<file path="src/rtl/rtl_sequencer.sv">
// SAR ADC conversion sequencer: drives init/sample/compare/update strobes to the digital core
// and assembles the comparator decisions MSB-first into the result word.
module rtl_sequencer #(
  parameter int unsigned NBITS = 16,
  parameter int unsigned SAMPW = 8
) (
  input  logic             clk,
  input  logic             rst_b,
  input  logic             start,
  input  logic [SAMPW-1:0] samp_cycles,
  input  logic [4:0]       conv_bits,
  input  logic             comp_out,
  output logic             seq_init,
  output logic             seq_samp,
  output logic             seq_comp,
  output logic             seq_update,
  output logic             busy,
  output logic             done,
  output logic [NBITS-1:0] result
);

  typedef enum logic [2:0] {StIdle, StInit, StSamp, StComp, StUpdate, StDone} state_e;

  state_e           state_q;
  logic [SAMPW-1:0] samp_len_q;
  logic [SAMPW-1:0] samp_cnt_q;
  logic [4:0]       bits_q;
  logic [4:0]       dec_cnt_q;
  logic [NBITS-1:0] shift_q;

  logic [SAMPW-1:0] samp_len_eff;
  logic [4:0]       bits_eff;
  logic [NBITS-1:0] shift_nxt;
  logic [4:0]       dec_cnt_nxt;

  // Clamp the requested configuration to the range the sequencer can execute.
  always_comb begin
    samp_len_eff = (samp_cycles == '0) ? SAMPW'(1) : samp_cycles;
    if (conv_bits == 5'd0) begin
      bits_eff = 5'd1;
    end else if (32'(conv_bits) > NBITS) begin
      bits_eff = 5'(NBITS);
    end else begin
      bits_eff = conv_bits;
    end
    shift_nxt   = {shift_q[NBITS-2:0], comp_out};
    dec_cnt_nxt = dec_cnt_q + 5'd1;
  end

  // Outputs are registered: each transition also sets the strobes for the state being entered.
  always_ff @(posedge clk) begin
    if (!rst_b) begin
      state_q    <= StIdle;
      samp_len_q <= '0;
      samp_cnt_q <= '0;
      bits_q     <= '0;
      dec_cnt_q  <= '0;
      shift_q    <= '0;
      result     <= '0;
      seq_init   <= 1'b0;
      seq_samp   <= 1'b0;
      seq_comp   <= 1'b0;
      seq_update <= 1'b0;
      busy       <= 1'b0;
      done       <= 1'b0;
    end else begin
      seq_init   <= 1'b0;
      seq_samp   <= 1'b0;
      seq_comp   <= 1'b0;
      seq_update <= 1'b0;
      busy       <= 1'b0;
      done       <= 1'b0;
      unique case (state_q)
        StIdle, StDone: begin
          if (start) begin
            state_q    <= StInit;
            seq_init   <= 1'b1;
            busy       <= 1'b1;
            samp_len_q <= samp_len_eff;
            bits_q     <= bits_eff;
            shift_q    <= '0;
            dec_cnt_q  <= '0;
          end else begin
            state_q <= StIdle;
          end
        end
        StInit: begin
          state_q    <= StSamp;
          seq_samp   <= 1'b1;
          busy       <= 1'b1;
          samp_cnt_q <= SAMPW'(1);
        end
        StSamp: begin
          busy <= 1'b1;
          if (samp_cnt_q == samp_len_q) begin
            state_q  <= StComp;
            seq_comp <= 1'b1;
          end else begin
            samp_cnt_q <= samp_cnt_q + SAMPW'(1);
            seq_samp   <= 1'b1;
          end
        end
        StComp: begin
          state_q    <= StUpdate;
          seq_update <= 1'b1;
          busy       <= 1'b1;
        end
        StUpdate: begin
          shift_q   <= shift_nxt;
          dec_cnt_q <= dec_cnt_nxt;
          if (dec_cnt_nxt == bits_q) begin
            state_q <= StDone;
            done    <= 1'b1;
            result  <= shift_nxt;
          end else begin
            state_q  <= StComp;
            seq_comp <= 1'b1;
            busy     <= 1'b1;
          end
        end
        default: state_q <= StIdle;
      endcase
    end
  end

endmodule

</file>
<file path="config.mk">
export PLATFORM = ihp-sg13g2
export DESIGN_NAME = rtl_sequencer
export DESIGN_NICKNAME = d
export VERILOG_FILES = /design/src/rtl/rtl_sequencer.sv
export SDC_FILE = /design/constraint.sdc
export NUM_CORES = 1
export LEC_CHECK = 0
export BUFFER_PORTS_ARGS = -buffer_cell sg13g2_buf_2
export CAP_MARGIN = 25
export CORE_AREA = 18 18 128 131
export CTS_BUF_LIST = sg13g2_buf_4
export CTS_CLUSTER_DIAMETER = 60
export CTS_CLUSTER_SIZE = 4
export DETAILED_ROUTE_END_ITERATION = 7
export DIE_AREA = 0 0 146 149
export PLACE_DENSITY = 0.73
export SYNTH_ARGS = -nofsm -noshare
export SYNTH_HDL_FRONTEND = slang
export SYNTH_SLANG_ARGS = --single-unit
</file>
<file path="constraint.sdc">
create_clock -name clk -period 1.25 [get_ports clk]
set_clock_uncertainty 0.2 [all_clocks]
set_input_delay 0 -clock clk [delete_from_list [all_inputs] [get_ports clk]]
set_output_delay 0 -clock clk [all_outputs]
set_load 0.1 [all_outputs]
</file>
<file path="ihp-sg13g2_excerpts/config.mk">
# Some lines of ihp-sg13g2/config.mk
# A value set with ?= is a default, which the design's own settings replace.
export DONT_USE_CELLS += \
sg13g2_lgcp_1 \
sg13g2_sighold \
sg13g2_slgcp_1 \
sg13g2_dfrbp_2
export IO_PLACER_V ?= Metal2
export IO_PLACER_H ?= Metal3
export CORE_MARGIN ?= 17.5
export PLACE_DENSITY ?= 0.65
export MIN_ROUTING_LAYER    ?= Metal2
export MAX_ROUTING_LAYER    ?= Metal5
</file>
<file path="ihp-sg13g2_excerpts/tech.lef">
# Some lines of ihp-sg13g2/lef/sg13g2_tech.lef
LAYER Metal2
  TYPE ROUTING ;
  DIRECTION VERTICAL ;
  PITCH 0.48 ;
  WIDTH 0.20 ;
END Metal2
LAYER Metal3
  TYPE ROUTING ;
  DIRECTION HORIZONTAL ;
  PITCH 0.42 ;
  WIDTH 0.20 ;
END Metal3
LAYER Metal4
  TYPE ROUTING ;
  DIRECTION VERTICAL ;
  PITCH 0.48 ;
  WIDTH 0.20 ;
END Metal4
LAYER Metal5
  TYPE ROUTING ;
  DIRECTION HORIZONTAL ;
  PITCH 0.42 ;
  WIDTH 0.20 ;
END Metal5
# Some lines of ihp-sg13g2/lef/sg13g2_stdcell.lef
SITE CoreSite
  CLASS CORE ;
  SIZE 0.48 BY 3.78 ;
END CoreSite
</file>
<file path="ihp-sg13g2_excerpts/setRC.tcl">
# Some lines of ihp-sg13g2/setRC.tcl
# Resistance in kohm and capacitance in pF, per um of wire. Final timing uses extracted values instead.
set_layer_rc -layer Metal2 -resistance 2.53519E-03 -capacitance 1.69121E-04
set_layer_rc -layer Metal3 -resistance 1.54329E-03 -capacitance 1.82832E-04
set_layer_rc -layer Metal4 -resistance 6.31424E-04 -capacitance 1.66454E-04
set_layer_rc -layer Metal5 -resistance 6.84051E-04 -capacitance 8.57431E-05
set_wire_rc -signal -resistance 2.07259E-03 -capacitance 1.73072E-04
set_wire_rc -clock -resistance 2.48603E-03 -capacitance 1.44812E-04
</file>
<file path="ihp-sg13g2_excerpts/cells.lib">
/* Excerpt of the cell library that the flow read, with its values unchanged. Cells: for some kinds
   of gate, the type with the most total area after synthesis of the first run. It also covers part
   of the worst setup path after synthesis of the first run. Delay tables are given for some arcs of
   that path. Where several tables fit an arc's edges, the slowest sets its delay; tables that set
   no delay on this path are left out. The other tables are samples, cut to their first index
   points. Other cells, attributes and tables are omitted. */
/* ihp-sg13g2/lib/sg13g2_stdcell_typ_1p20V_25C.lib */
library (sg13g2_stdcell_typ_1p20V_25C) {
  delay_model : table_lookup;
  capacitive_load_unit (1,pf);
  leakage_power_unit : "1pW";
  time_unit : "1ns";
  voltage_unit : "1V";
  nom_temperature : 25;
  nom_voltage : 1.2;
  operating_conditions (sg13g2_stdcell_typ_1p20V_25C) {
    process : 1;
    temperature : 25;
    voltage : 1.2;
  }
  lu_table_template (TIMING_DELAY_7x7ds1) {
    variable_1 : input_net_transition;
    variable_2 : total_output_net_capacitance;
  }
  power_lut_template (passive_POWER_7x1ds1) {
    variable_1 : input_transition_time;
  }
  cell (sg13g2_a21oi_1) {
    area : 9.072;
    cell_leakage_power : 114.477;
    pin (Y) {
      direction : "output";
      function : "!((A1*A2)+B1)";
    }
    pin (A1) {
      direction : "input";
      capacitance : 0.00301392;
    }
    pin (A2) {
      direction : "input";
      capacitance : 0.00304949;
    }
    pin (B1) {
      direction : "input";
      capacitance : 0.00287829;
    }
  }
  cell (sg13g2_dfrbpq_1) {
    area : 48.9888;
    cell_leakage_power : 510.516;
    pin (Q) {
      direction : "output";
      function : "IQ";
      timing () {
        related_pin : "CLK";
        timing_sense : non_unate;
        timing_type : rising_edge;
        cell_rise (TIMING_DELAY_7x7ds1) {
          index_1 ("0.0186, 0.0966, 0.174, 0.3294, 0.6408, 1.263, 2.5074");
          index_2 ("0.001, 0.0234, 0.039, 0.0648, 0.108, 0.18, 0.3");
          values ( \
            "0.156312, 0.221556, 0.264872, 0.336742, 0.456284, 0.655461, 0.98727", \
            "0.193883, 0.259702, 0.303134, 0.374646, 0.494267, 0.693571, 1.02603", \
            "0.219552, 0.28525, 0.328671, 0.400172, 0.519756, 0.718981, 1.05283", \
            "0.258003, 0.323679, 0.367198, 0.438686, 0.558207, 0.75734, 1.0894", \
            "0.313349, 0.378983, 0.422406, 0.494019, 0.613563, 0.812697, 1.14462", \
            "0.389671, 0.455303, 0.498808, 0.570266, 0.689911, 0.889149, 1.22102", \
            "0.492522, 0.55849, 0.601935, 0.673454, 0.793027, 0.992345, 1.32417" \
          );
        }
      }
    }
    pin (CLK) {
      direction : "input";
      capacitance : 0.00276968;
      internal_power () {
        rise_power (passive_POWER_7x1ds1) {
          index_1 ("0.0186, 0.0966");
          values ( \
            "0.0110468, 0.0106605" \
          );
        }
      }
    }
    pin (D) {
      direction : "input";
      capacitance : 0.00141962;
    }
    pin (RESET_B) {
      direction : "input";
      capacitance : 0.00508666;
    }
    ff (IQ,IQN) {
      clear : "RESET_B'";
      clocked_on : "CLK";
      next_state : "D";
    }
  }
  cell (sg13g2_nand2_1) {
    area : 7.2576;
    cell_leakage_power : 81.2456;
    pin (Y) {
      direction : "output";
      function : "!(A*B)";
    }
    pin (A) {
      direction : "input";
      capacitance : 0.00288593;
    }
    pin (B) {
      direction : "input";
      capacitance : 0.00297812;
    }
  }
  cell (sg13g2_o21ai_1) {
    area : 9.072;
    cell_leakage_power : 126.64;
    pin (Y) {
      direction : "output";
      function : "!((A1+A2)*B1)";
      timing () {
        related_pin : "B1";
        timing_sense : negative_unate;
        timing_type : combinational;
        when : "(!A1 * A2)";
        cell_rise (TIMING_DELAY_7x7ds1) {
          index_1 ("0.0186, 0.0966, 0.174, 0.3294, 0.6408, 1.263, 2.5074");
          index_2 ("0.001, 0.0234, 0.039, 0.0648, 0.108, 0.18, 0.3");
          values ( \
            "0.0262113, 0.103863, 0.156151, 0.242507, 0.386914, 0.627693, 1.0289", \
            "0.049992, 0.147256, 0.200681, 0.287231, 0.43188, 0.672791, 1.0747", \
            "0.0625123, 0.18345, 0.241251, 0.329751, 0.474512, 0.715363, 1.11694", \
            "0.0802571, 0.241576, 0.311932, 0.411152, 0.56194, 0.803997, 1.20556", \
            "0.103777, 0.328262, 0.421662, 0.547293, 0.722422, 0.979961, 1.38616", \
            "0.13537, 0.446501, 0.576663, 0.744918, 0.972709, 1.28196, 1.72688", \
            "0.176977, 0.604649, 0.788552, 1.02673, 1.33513, 1.7471, 2.29607" \
          );
        }
      }
    }
    pin (A1) {
      direction : "input";
      capacitance : 0.00337155;
    }
    pin (A2) {
      direction : "input";
      capacitance : 0.0033406;
    }
    pin (B1) {
      direction : "input";
      capacitance : 0.00320963;
    }
  }
  cell (sg13g2_xnor2_1) {
    area : 14.5152;
    cell_leakage_power : 194.767;
    pin (Y) {
      direction : "output";
      function : "!(A^B)";
      timing () {
        related_pin : "A";
        timing_sense : non_unate;
        timing_type : combinational;
        cell_rise (TIMING_DELAY_7x7ds1) {
          index_1 ("0.0186, 0.0966, 0.174, 0.3294, 0.6408, 1.263, 2.5074");
          index_2 ("0.001, 0.0234, 0.039, 0.0648, 0.108, 0.18, 0.3");
          values ( \
            "0.0543961, 0.186415, 0.276347, 0.425112, 0.673708, 1.0878, 1.77715", \
            "0.0819378, 0.218583, 0.308879, 0.457737, 0.706543, 1.12047, 1.81123", \
            "0.0990472, 0.246367, 0.337443, 0.486359, 0.735361, 1.15033, 1.8393", \
            "0.12188, 0.295512, 0.392438, 0.544284, 0.793939, 1.20834, 1.89846", \
            "0.150674, 0.374493, 0.486539, 0.652652, 0.911142, 1.32857, 2.01918", \
            "0.186094, 0.487448, 0.627663, 0.825129, 1.11529, 1.55645, 2.25615", \
            "0.232454, 0.638056, 0.827124, 1.08221, 1.43543, 1.94333, 2.70026" \
          );
        }
      }
    }
    pin (A) {
      direction : "input";
      capacitance : 0.00562179;
    }
    pin (B) {
      direction : "input";
      capacitance : 0.00508831;
    }
  }
}
</file>
## Yosys cells after proc, flatten, opt, wreduce, memory -nomap -nowiden

Index checks and enable logic that the tools add are counted.
W data, S select, Z words.

| cells by class | value |
|---|---|
| add/sub/neg operators | 2 |
| $lt $le $gt $ge | 1 |
| equal/unequal tests | 10 |
| muxes and demuxes | 22 |
| reductions and logical operators | 13 |

Operator list:

| operator | number |
|---|---|
| $pmux W15 S2 | 1 |
| $mux W8 | 2 |
| $pmux W8 S2 | 1 |
| $mux W15 | 1 |
| $mux W5 | 3 |
| $pmux W3 S5 | 1 |
| $reduce_and A2 Y1 | 6 |
| $pmux W5 S2 | 1 |
| $add A8 B1 Y8 const B | 1 |
| $eq A8 B8 Y1 | 1 |
| $logic_not A8 Y1 | 1 |
| $mux W1 | 7 |
| $eq A3 B2 Y1 const B | 2 |
| $eq A3 B3 Y1 const B | 2 |
| $mux W3 | 2 |
| $ne A2 B2 Y1 const B | 3 |
| $add A5 B1 Y5 const B | 1 |
| $eq A5 B5 Y1 | 1 |
| $gt A5 B5 Y1 const B | 1 |
| $logic_not A5 Y1 | 1 |
| $pmux W1 S2 | 2 |
| $reduce_bool A2 Y1 | 2 |
| $eq A3 B1 Y1 const B | 1 |
| $logic_not A3 Y1 | 1 |
| other kinds (3) | 3 |

| word-level totals | value |
|---|---|
| register bits | 66 |
| input bits | 17 |
| output and inout port bits | 22 |
| logic and storage cells | 61 |

## Logic depth before layout (Yosys ltp)

Gate-level depths: netlist of the first run.

| logic depth | value |
|---|---|
| word-level depth | 4 |
| depth in mapped cells | 8 |
| depth with buffers taken out | 5 |

## Least setup slack after synthesis of the first run

Ideal clock, no wire load.

| timing | value |
|---|---|
| kind | reg2reg |
| start | register dec_cnt_q[3] |
| end | register result[10] |
| arrival | 1047 ps |
| required time | 923 ps |
| path slack | -124 ps |
| cell stages (with the launch flop) | 8 |
| buffers on the path | 2 |
| period minus slack after synthesis | 1374 ps |
| cells stage by stage | dfrbpq_1 nand4_1 xnor2_1 and3_1 buf_4 buf_1 nand4_1 o21ai_1 |

| on the way | value |
|---|---|
| word-level cells in the longest chain between the ends | 3 |

RTL lines:

| element | line | text |
|---|---|---|
| start: declaration | 28 | `logic [4:0] dec_cnt_q;` |
| start signal: assignment | 110 | `dec_cnt_q <= dec_cnt_nxt;` |
| $add A5 B1 Y5 | 47 | `dec_cnt_nxt = dec_cnt_q + 5'd1;` |
| $eq A5 B5 Y1 | 111 | `if (dec_cnt_nxt == bits_q) begin` |
| $reduce_and A2 Y1 (no line) | - |  |
| end signal: assignment | 114 | `result <= shift_nxt;` |
| end: declaration | 19 | `output logic [NBITS-1:0] result` |

No other way between the ends.
A chain may end at the register's enable or synchronous reset.

## Worst setup path in the final report of the first run

| timing | value |
|---|---|
| start | register dec_cnt_q[3] |
| end | register result[13] |

The elaborated chain is that of the path after synthesis.

## Use of the excerpt's cells after synthesis of the first run

Instances and area:

| library cell | number | area (µm²) |
|---|---|---|
| dfrbpq_1 | 66 | 3233.3 |
| a21oi_1 | 43 | 390.1 |
| nand2_1 | 43 | 312.1 |
| o21ai_1 | 31 | 281.2 |
| xnor2_1 | 14 | 203.2 |
| other types (26) | 149 | 1422.4 |
| all cells | 346 | 5842.3 |

## Slew, load and delay along the worst setup path after synthesis of the first run

Ideal clock, no wire load.

| launch | value |
|---|---|
| kind | reg2reg |
| clock arrival at the launching flip-flop | 0.0000 ns |

Arc by arc:

| library cell | arc | edges | slew at the input (ns) | fanout | load (pF) | arc delay (ns) | output arrival (ns) |
|---|---|---|---|---|---|---|---|
| dfrbpq_1 | CLK->Q | rise->rise | 0.0000 | 5 | 0.0183 | 0.1978 | 0.1978 |
| nand4_1 | D->Y | rise->fall | 0.0837 | 2 | 0.0081 | 0.1616 | 0.3593 |
| xnor2_1 | A->Y | fall->rise | 0.1341 | 2 | 0.0051 | 0.1162 | 0.4755 |
| and3_1 | B->X | rise->rise | 0.0825 | 1 | 0.0039 | 0.1339 | 0.6094 |
| buf_4 | A->X | rise->rise | 0.0383 | 10 | 0.0293 | 0.1046 | 0.7140 |
| buf_1 | A->X | rise->rise | 0.0466 | 10 | 0.0312 | 0.1493 | 0.8633 |
| nand4_1 | D->Y | rise->fall | 0.1353 | 1 | 0.0031 | 0.1350 | 0.9984 |
| o21ai_1 | B1->Y | fall->rise | 0.0859 | 1 | 0.0014 | 0.0485 | 1.0468 |

| end of the path | value |
|---|---|
| arrival | 1.0468 ns |
| required time | 0.9228 ns |
| path slack | -0.1240 ns |

==> impl_results.md, run 1 <==
* Leading area contributor after synthesis: dfrbpq_1
* First-pass GRT wire length at 17300 um
* Total gr overflow at 0
* Fin crit share at 109%
* Maximum clock frequency at 737 MHz
* Final ANT Viol Nets at 0
* Layout area overhead at 37.0%
* Design area at 0.00801 mm^2
* Max_cap viols at 0
* Routability cong. at 0.493
* Synth top area cells: dfrbpq_1 55%, a21oi_1 6.7%, nand2_1 5.3%
* Total Routing Usage GR at 7.03%
* Arr. time, crit path at 1.32 ns
* Die X at 146 um
* VDD IR max at 0.00741 V
* Post-synthesis register bit count at 66
* Initial Utilization at 48.7%
* Num rows at 29
* GR Util Metal4 at 0.0657%
* Via count at 2879
* Final Hold Viols at 0
* Final Critical Period at 1.36 ns
* Post-DP HPWL at 7780 um
* Cells after Synth at 346
* Actual slew at the worst max-slew pin at 0.219 ns
* CP Class: register to register
* CTS root buffer: buf_4
* Grt Metal3 use at 9.97%
* Final setup fails at 21
* Leakage Power at 294 nW
* Vias in the first global route at 2981
* Placed Area at 0.00701 mm^2
* WP data required at 1.21 ns
* Netlist Area Pre-Place at 0.00584 mm^2
* TritonCTS clock tree: built
* Worst setup margin at -0.107 ns
* Status: finished with violations
* Most common cell in the netlist: dfrbpq_1
* Layout cell share with drive strength beyond 1 at 21.8%
* Yosys Warn Count at 1
* DRT iter0 DRCs at 207
* Failing checks: fanout limit, setup timing
* Count of pins over their slew limit at 0
* Global-route Metal2 utilization at 19.4%
* Post-synthesis cell type count at 31
* Sequential-to-total area share from yosys stat at 55.3%
* Post-Route WL at 10500 um
* First-pass DRT Iterations at 4
* CTS buffer count at 17
* Top_reg_cell synth: dfrbpq_1
* Placeable Area at 0.0120 mm^2
* Chip height at 149 um
* Top cell type's share of synthesized area at 55.3%
* Initial antenna violation count at 0
* RSZ-0062 raised after global routing: true
* Setup WS pre-CTS at -0.137 ns
* Synth Area per Inst at 16.9 um^2
* Synth cell count leaders: 66 x dfrbpq_1, 43 x a21oi_1, 43 x nand2_1, 31 x o21ai_1
* Reg clk slew, reported paths at 0.05 ns
* Startpoint class of the critical path: register
* Number of clock sinks at 66
* Clock latency on the worst-skew pair at 0.29 ns
* Drt drc at 0
* Final Util at 66.7%
* Hold_ws at 0.0617 ns
* Total power at 4.81 mW
* Wirelength per Cell at 18.8 um
* Post-layout nets at 563
* PwrDens at 601 mW/mm^2
* Tapcells at 0
* DR vias/cell at 5.15
* Busiest grt layer: Metal2
* # diodes at 0
* Worst hold path type: input pin to register
* Relative slew slack at 91.3%
* Ports at 39
* CTS Buffer Depth at 2
* Critical Path End Type: register
* H-tree levels at 4
* PortBufs at 38
* Largest net degree at the start of global routing at 17
* Max-fanout violation count at 1
* Area of the die at 0.0218 mm^2
* Max Fanout on Critical Path at 5
where the power goes:
group          total (mW)  internal (mW)  switching [mW]
logic               0.721          0.327           0.394
clock network        1.07          0.530           0.538
registers            3.02           2.98          0.0393
layer usage:
layer / part of all wire, % / wire length (um)
Metal2: 58 / 6100
Metal3: 40 / 4240
Metal4: 1.8 / 191
Metal5: 0 / 0
cell usage in the layout (no fill, tap or decap), types with 4 or more instances in the layout:
cell | Yosys | routed
and4_1 | 4 | 4
nor2_1 | 15 | 13
o21ai_1 | 31 | 31
nand2b_1 | 5 | 5
or3_1 | 4 | 4
nand2_1 | 43 | 41
dlygate4sd3_1 | 0 | 17
nand4_1 | 20 | 20
buf_8 | 1 | 12
a21oi_2 | 1 | 4
nor3_1 | 8 | 7
buf_4 | 3 | 21
nand3b_1 | 6 | 6
buf_1 | 16 | 52
inv_1 | 18 | 33
dfrbpq_2 | 0 | 21
and2_1 | 5 | 4
nand3_1 | 20 | 20
xnor2_1 | 14 | 14
dfrbpq_1 | 66 | 45
a21oi_1 | 43 | 40
tiehi | 1 | 66
buf_2 | 1 | 52
layout make-up:
class	instances	area (um^2)
clock buffer	17	247
clock inverter	15	81.6
fill	597	3990
inverter	19	105
multi-input combinational	239	2350
sequential	66	3270
tie	66	479
timing repair buffer	137	1470
critical path, stage by stage (launching register included):
cell	delay [ns]
dfrbpq_2	0.21
nand4_1	0.16
xnor2_1	0.14
and3_2	0.21
buf_2	0.12
nand4_1	0.13
o21ai_1	0.06
cell families (layout without fill, tap and decap cells):
| kind of cell | after synthesis | count (layout) | share of synthesized area, % |
|---|---|---|---|
| AOI/OAI and AO/OA | 82 | 82 | 13.2 |
| xor gates and xnor gates | 14 | 14 | 3.48 |
| buffers and inverters | 40 | 188 | 5.09 |
| DFF | 66 | 66 | 55.3 |
| muxes | 3 | 3 | 0.932 |
| other | 1 | 66 | 0.124 |
| and+or+nand+nor | 140 | 140 | 21.8 |
state kept, by name (all words and copies together) (netlist names):
signal	cells
bits_q	5
busy	1
dec_cnt_q	5
done	1
result	16
samp_cnt_q	8
samp_len_q	8
seq_comp	1
seq_init	1
seq_samp	1
seq_update	1
shift_q	15
state_q	3
final timing paths:
check / endpoint / cells past startpoint / start / slack, ns
worst max-delay path: result[13]$_SDFFE_PN0P_ / 6 / dec_cnt_q[3]$_SDFFE_PN0P_ / -0.11
worst min-delay path: samp_len_q[5]$_SDFFE_PN0P_ / 4 / samp_cycles[5] / 0.06
worst max register to register: result[13]$_SDFFE_PN0P_ / 6 / dec_cnt_q[3]$_SDFFE_PN0P_ / -0.11
worst min register to register: result[3]$_SDFFE_PN0P_ / 2 / result[3]$_SDFFE_PN0P_ / 0.10
through the flow:
stage	TNS, ns	std cells
after global routing	-3.86	559
after floorplan	-0.944	411
after global placement	-1.29	491
after detailed placement	-2.23	491
after CTS	-2.24	547
final	-1.86	559
what timing repair did:
| action | 4_1_cts | 5_1_grt |
|---|---|---|
| resized for setup | 13 | 43 |
| pin swaps | 11 | 43 |
| gates cloned | 0 | 0 |
| hold buffers | 17 | 0 |
| setup endpoints to repair | 37 | 60 |
| setup buffers | 7 | 13 |
| hold endpoints to repair | 45 | 0 |
No activity file was read; power rests on OpenSTA's default activity.
==> inputs of run 2 (changes only) <==
--- a/config.mk
+++ b/config.mk
@@ -5,7 +5,7 @@
 export SDC_FILE = /design/constraint.sdc
 export NUM_CORES = 1
 export LEC_CHECK = 0
-export BUFFER_PORTS_ARGS = -buffer_cell sg13g2_buf_2
+export BUFFER_PORTS_ARGS = -buffer_cell sg13g2_buf_4
 export CAP_MARGIN = 25
 export CORE_AREA = 18 18 128 131
 export CTS_BUF_LIST = sg13g2_buf_4
@@ -13,7 +13,8 @@
 export CTS_CLUSTER_SIZE = 4
 export DETAILED_ROUTE_END_ITERATION = 7
 export DIE_AREA = 0 0 146 149
-export PLACE_DENSITY = 0.73
+export PLACE_DENSITY = 0.76
+export SLEW_MARGIN = 10
 export SYNTH_ARGS = -nofsm -noshare
 export SYNTH_HDL_FRONTEND = slang
 export SYNTH_SLANG_ARGS = --single-unit
==> run 2 against run 1 <==
The run still ends with fanout limit, setup timing unresolved. Flip-flop and latch count unchanged. Highest routed layer is now Metal5. Sequential power is essentially flat. Largest cell class unchanged. Core utilization grew 1.1 points.
==> impl_results.md, run 2 (synthesis gave the netlist of run 1 again) <==
* Largest register FFs at 16 (unchanged)
* Post-layout nets at 559 (-0.71%)
* Number of clock sinks at 66 (unchanged)
* DRT iter0 DRCs at 204 (-1.4%)
* FF+latch area at 0.00326 mm^2 (-0.33%)
* Initial antenna violation count at 0 (unchanged)
* Total Routing Usage GR at 7.28% (+0.25 points)
* Final non-filler cell total at 555 (-0.72%)
* Leakage Power at 291 nW (-0.95%)
* Placeable Area at 0.0120 mm^2 (unchanged)
* R2R setup slack at -0.12 ns (-0.02 ns)
* DR vias/cell at 5.26 (+2.2%)
* H-tree levels at 4 (unchanged)
* Bufs and invs on worst path at 2 (+1)
* Worst hold path type: input pin to register
* CTS buffer count at 17 (unchanged)
* Most frequent cells in the layout: 66 x tiehi, 59 x buf_4, 51 x dfrbpq_1, 49 x buf_1, 40 x nand2_1
* Area of the die at 0.0218 mm^2 (unchanged)
* PortBufs at 38 (unchanged)
* Status: finished with violations
* Ports at 39 (unchanged)
* # diodes at 0 (unchanged)
* Layout area overhead at 39.4%
* Relative slew slack at 92.4% (+1.1 points)
* Hold_ws at 0.0670 ns (+0.00536 ns)
* CTS Buffer Depth at 2 (unchanged)
* Register-to-Register Path Depth at 7 (+1)
* Levels on crit path at 7 (+1)
* Reg power frac at 62.6% (-0.2 points)
* Actual slew at the worst max-slew pin at 0.190 ns (-0.0286 ns)
* P_sw at 0.986 mW (+1.5%)
* Chip height at 149 um (unchanged)
* CP Class: register to register
* WP data required at 1.21 ns (about the same)
* Largest net degree at the start of global routing at 17 (unchanged)
* Critical Path End Type: register
* Vias in the first global route at 3011 (+1.0%)
* Max incr delay on CP at 0.21 ns (about the same)
* TritonCTS clock tree: built
* Post-Route WL at 11100 um (+5.3%)
* Cell family with most CP delay: compound AO/OA/AOI/OAI gates
* Hold Crit Depth at 4 (unchanged)
* Hold endpoint: samp_len_q[4]$_SDFFE_PN0P_
* Worst setup margin at -0.124 ns (-0.0163 ns)
* Final ANT Viol Nets at 0 (unchanged)
* RSZ-0062 raised after global routing: true
* Post-DP HPWL at 8210 um (+5.6%)
* Count of pins over their slew limit at 0 (unchanged)
* Routability cong. at 0.504 (+2.2%)
* Total power at 4.83 mW (+0.37%)
* Die X at 146 um (unchanged)
* Switching Fraction at 20.4% (+0.23 points)
* Final Hold Viols at 0 (unchanged)
* Total gr overflow at 0 (unchanged)
* Clock latency on the worst-skew pair at 0.28 ns (about the same)
* Layout cell share with drive strength beyond 1 at 21.4% (-0.38 points)
* PwrDens at 593 mW/mm^2 (-1.3%)
* Reg clk slew, reported paths at 0.04 ns (about the same)
* Max_cap viols at 0 (unchanged)
* TNS Setup at -2.08 ns (-0.222 ns)
* Area of the multi-input gates at 0.00237 mm^2 (+0.85%)
* Maximum clock frequency at 728 MHz (-1.2%)
* VDD IR max at 0.00610 V (-18%)
* Worst R2R End: result[13]$_SDFFE_PN0P_
* First-pass DRT Iterations at 4 (unchanged)
* CTS root buffer: buf_4
* Via count at 2920 (+1.4%)
* Worst path cell trace: xnor2_1 -> mux2_1 -> o21ai_1 -> buf_2 -> a21o_1 -> buf_2 -> o21ai_1
* Tapcells at 0 (unchanged)
* Startpoint class of the critical path: register
* Max Fanout on Critical Path at 5 (unchanged)
* Top Registers: result (16), shift_q (15)
* Hold path start: samp_cycles[4]
* Commonest non-fill, non-tap cell in the layout: tiehi
* Internal Power at 3.84 mW (about the same)
* Slowest CP cell: dfrbpq_2
* Final Critical Period at 1.37 ns (+0.0163 ns)
* Max-fanout violation count at 1 (unchanged)
* FILL cells at 590 (-1.2%)
* Placed cells at 492 (+0.20%)
* Comb pwr share at 15.2% (+0.2 points)
* Drt drc at 0 (unchanged)
* Failing checks: fanout limit, setup timing
* Final setup fails at 26 (+24%)
* Arr. time, crit path at 1.34 ns (+0.02 ns)
* Num rows at 29 (unchanged)
* First-pass GRT wire length at 17900 um (+3.3%)
* Setup WS pre-CTS at -0.130 ns (+0.00736 ns)
* Worst R2R Start: dec_cnt_q[2]$_SDFFE_PN0P_
* Clock power share at 22.2% (about the same)
* Initial Utilization at 48.7% (unchanged)
* Wirelength per Cell at 20.0 um (+6.0%)
* Fin crit share at 110% (+1.3 points)
* Largest reg by FF count: result
[run 2: cell types whose count changed in the layout (fill, tap and decap cells not counted), sizes merged]
cell and delta:
buf -3, dlygate4sd3 -1
[run 2: tightest hold or removal path, stage by stage]
cell and delay [ns]:
dlygate4sd3_1 0.36, buf_4 0.08, nand2_1 0.03, a21oi_1 0.05
[run 2: per-layer routing]
layer | vias up | wire (um) | global-route usage [%]
Metal3 | 79 | 4490 | 10.5
Metal4 | 2 | 423 | 0.285
Metal2 | 1246 | 6170 | 19.7
Metal5 | - | 3 | 0
Metal1 | 1593 | - | -
[run 2: layout make-up]
type,count,share of cell area [%]
tie cells,66,5.88
repair buffers,133,19.6
multi-input cells,239,29.1
flip-flops and latches,66,40.0
clock buffers,17,3.03
inverters,19,1.34
clock inverters,15,1.00
[run 2: repair_timing]
| action | CTS | global route |
|---|---|---|
| resized for setup | 11 | 39 |
| pin swaps | 13 | 36 |
| hold buffers | 16 | 0 |
| endpoints found under the setup margin | 29 | 60 |
| endpoints found under the hold margin | 64 | 0 |
| setup buffers | 3 | 13 |
[run 2: stage by stage]
stage                     utilization (%)  cell area (um^2)
after CTS                            65.8              7890
after detailed placement             60.2              7230
after floorplan                         -              6360
final                                67.9              8140
after global placement               60.2              7230
after global routing                 67.9              8140
[run 2: worst max path at each step]
stage,start,endpoint,slack (ns)
final,dec_cnt_q[2]$_SDFFE_PN0P_,result[13]$_SDFFE_PN0P_,-0.12
after global routing,dec_cnt_q[2]$_SDFFE_PN0P_,result[13]$_SDFFE_PN0P_,-0.20
after CTS,dec_cnt_q[2]$_SDFFE_PN0P_,result[13]$_SDFFE_PN0P_,-0.11
after detailed placement,dec_cnt_q[2]$_SDFFE_PN0P_,result[15]$_SDFFE_PN0P_,-0.13
after global placement,dec_cnt_q[2]$_SDFFE_PN0P_,result[9]$_SDFFE_PN0P_,-0.06
after floorplan,dec_cnt_q[0]$_SDFFE_PN0P_,result[10]$_SDFFE_PN0P_,-0.09
[run 2: power groups by stage]
| stage | Sequential (mW) | Combinational (mW) | Clock, mW |
|---|---|---|---|
| detailed placement | 3.05 | 0.602 | 0 |
| global placement | 3.04 | 0.586 | 0 |
| CTS | 3.01 | 0.666 | 1.11 |
| global route | 3.02 | 0.798 | 1.20 |
| finish | 3.02 | 0.735 | 1.07 |
| floorplan | 3.10 | 0.318 | 0 |
==> inputs of run 3 (changes only) <==
--- a/config.mk
+++ b/config.mk
@@ -14,6 +14,8 @@
 export DETAILED_ROUTE_END_ITERATION = 7
 export DIE_AREA = 0 0 146 149
 export PLACE_DENSITY = 0.76
+export RECOVER_POWER = 100
+export SETUP_SLACK_MARGIN = 0.4
 export SLEW_MARGIN = 10
 export SYNTH_ARGS = -nofsm -noshare
 export SYNTH_HDL_FRONTEND = slang
==> run 3 against run 2 <==
The run still ends with fanout limit, setup timing unresolved. Final cell count rose by 5.8%. Via count increased by 13%. First-iteration DRC count is 65% higher. Combinational power increased by 33%. Critical path depth stayed put. Hold slack worse by 0.0039 ns. Register-to-register slack lost 0.03 ns. Total power rose by 5.0%. Sequential power about the same. Count of clock-buffer cells in the layout unchanged. Critical path type unchanged. Largest power group unchanged.
==> impl_results.md, run 3 (synthesis gave the netlist of run 1 again) <==
* Status: finished with violations
* Failing checks: fanout limit, setup timing
* CTS Buffer Depth at 2 (unchanged)
* Comb pwr share at 19.2% (+4.0 points)
* CTS buffer count at 17 (unchanged)
* Critical path endpoint: result[3]$_SDFFE_PN0P_
* Drt drc at 0 (unchanged)
* Reg power frac at 59.6% (-3.0 points)
* DRT iter0 DRCs at 336 (+65%)
* First-pass DRT Iterations at 4 (unchanged)
* Largest reg by FF count: result
* WP data required at 1.21 ns (about the same)
* Most frequent CP cell: o21ai_1
* Design area at 0.00881 mm^2 (+8.2%)
* Post-DP HPWL at 7750 um (-5.6%)
* Count of pins over their slew limit at 0 (unchanged)
* Max-fanout violation count at 1 (unchanged)
* PortBufs at 38 (unchanged)
* Final setup fails at 35 (+35%)
* Vias in the first global route at 3161 (+5.0%)
* Via count at 3289 (+13%)
* Final ANT Viol Nets at 0 (unchanged)
* Worst R2R Start: bits_q[2]$_SDFFE_PN0P_
* # diodes at 0 (unchanged)
* Worst hold path type: input pin to register
* Chip height at 149 um (unchanged)
* First-pass GRT wire length at 19100 um (+6.8%)
* DR WL Metal4 at 711 um (+68%)
* VDD IR max at 0.00639 V (+4.7%)
* R2R setup slack at -0.15 ns (-0.03 ns)
* Clock latency on the worst-skew pair at 0.29 ns (about the same)
* Routability cong. at 0.525 (+4.1%)
* Maximum clock frequency at 714 MHz (-1.9%)
* Total Routing Usage GR at 7.81% (+0.53 points)
* Relative slew slack at 83.1% (-9.3 points)
* Setup WS pre-CTS at -0.122 ns (+0.00747 ns)
* Num rows at 29 (unchanged)
* Largest net degree at the start of global routing at 17 (unchanged)
* Switching Fraction at 21.5% (+1.1 points)
* RSZ-0062 raised after global routing: true
* Max_cap viols at 0 (unchanged)
* Internal Power at 3.98 mW (+3.5%)
* Crit path launch: bits_q[2]$_SDFFE_PN0P_
* Final Critical Period at 1.40 ns (+0.0260 ns)
* Post-layout nets at 591 (+5.7%)
* Area of the die at 0.0218 mm^2 (unchanged)
* Startpoint class of the critical path: register
* Register-to-Register Path Depth at 7 (unchanged)
* CP Class: register to register
* Placed Area at 0.00731 mm^2 (+1.2%)
* Max Fanout on Critical Path at 8 (+3)
* Number of clock sinks at 66 (unchanged)
* Most frequent cells in the layout: 94 x buf_1, 66 x tiehi, 34 x buf_4
* Slowest CP cell: dfrbpq_2
* Ports at 39 (unchanged)
* Reg clk slew, reported paths at 0.04 ns (about the same)
* Total gr overflow at 0 (unchanged)
* Layout area overhead at 50.8%
* Wire length on Metal2 at 7150 um (+16%)
* Placeable Area at 0.0120 mm^2 (unchanged)
* Max incr delay on CP at 0.20 ns (about the same)
* Die X at 146 um (unchanged)
* Largest register FFs at 16 (unchanged)
* TNS Setup at -3.03 ns (-0.945 ns)
* Metal3 WL at 4980 um (+11%)
* Initial antenna violation count at 0 (unchanged)
* Tapcells at 0 (unchanged)
* Arr. time, crit path at 1.36 ns (+0.02 ns)
* Worst path cell trace: xnor2_1 -> mux2_1 -> o21ai_1 -> buf_2 -> buf_8 -> nand4_1 -> o21ai_1
* Critical Path End Type: register
* Fin crit share at 112% (+2.1 points)
* Top Registers: result (16), shift_q (15)
* Wirelength per Cell at 21.9 um (+9.6%)
* CTS root buffer: buf_4
* P_sw at 1.09 mW (+11%)
* Leakage Power at 268 nW (-7.9%)
* Worst setup margin at -0.150 ns (-0.0260 ns)
* H-tree levels at 4 (unchanged)
* Layout cell share with drive strength beyond 1 at 29.5% (+8.0 points)
* Commonest non-fill, non-tap cell in the layout: buf_1
* Worst R2R End: result[3]$_SDFFE_PN0P_
* Final Hold Viols at 0 (unchanged)
* PwrDens at 575 mW/mm^2 (-3.0%)
* Actual slew at the worst max-slew pin at 0.423 ns (+0.233 ns)
* DR vias/cell at 5.60 (+6.5%)
* Clock power share at 21.2% (-1.0 points)
* TritonCTS clock tree: built
* Post-Route WL at 12800 um (+16%)
* Initial Utilization at 48.7% (unchanged)
==> run 3: repair_timing <==
item                                    CTS  global route
endpoints found under the setup margin   83            88
cloned                                    0             0
setup buffers                            39            19
endpoints found under the hold margin    60             0
hold buffers                             16             0
gates resized for setup                  54            87
pin swaps                                63            58
==> run 3: power groups by stage <==
| stage | clock network, mW | logic [mW] | registers, mW |
|---|---|---|---|
| final | 1.07 | 0.975 | 3.02 |
| after floorplan | 0 | 0.430 | 3.11 |
| after detailed placement | 0 | 0.588 | 3.06 |
| after global routing | 1.19 | 1.05 | 3.02 |
| after global placement | 0 | 0.575 | 3.06 |
| after CTS | 1.09 | 0.805 | 3.02 |
==> run 3: how the worst min path moves through the flow <==
stage,from,depth (start not counted),endpoint
6_report,samp_cycles[5],4,samp_len_q[5]$_SDFFE_PN0P_
3_3_place_gp,samp_cycles[2],3,samp_len_q[2]$_SDFFE_PN0P_
5_1_grt,samp_cycles[1],4,samp_len_q[1]$_SDFFE_PN0P_
2_1_floorplan,samp_cycles[1],2,samp_len_q[1]$_SDFFE_PN0P_
4_1_cts,samp_cycles[5],4,samp_len_q[5]$_SDFFE_PN0P_
3_5_place_dp,samp_cycles[5],3,samp_len_q[5]$_SDFFE_PN0P_
==> run 3: routing by layer <==
metal   part of all wire, %  GRT usage [%]  vias up
Metal1                    -              -     1660
Metal4                  5.5          0.482        2
Metal2                   56           21.9     1493
Metal5                0.016              0        -
Metal3                   39           10.6      134
==> run 3: worst max-delay path, delay by kind of cell (launching register included) <==
kind,cells,cell delay (ns)
buf+inv,2,0.22
flops,1,0.20
mux,1,0.19
compound gates,2,0.18
xor+xnor,1,0.14
simple gates,1,0.14
==> run 3: final cells by class <==
class                      count  area, um^2
clock buffer                  17         247
clock inverter                15        81.6
fill                         514        3190
inverter                      19         109
multi-input combinational    239        2600
sequential                    66        3290
tie                           66         479
timing repair buffer         165        2000
==> run 3: stage by stage <==
| stage | total power [mW] | util (%) | instances | hold WS, ns |
|---|---|---|---|---|
| 2_1_floorplan | 3.54 | - | 411 | -0.101 |
| 3_3_place_gp | 3.64 | 60.9 | 481 | -0.0300 |
| 3_5_place_dp | 3.65 | 60.9 | 481 | -0.0301 |
| 4_1_cts | 4.91 | 71.3 | 568 | 0.0552 |
| 5_1_grt | 5.26 | 73.4 | 587 | 0.0406 |
| 6_report | 5.07 | 73.4 | 587 | 0.0631 |
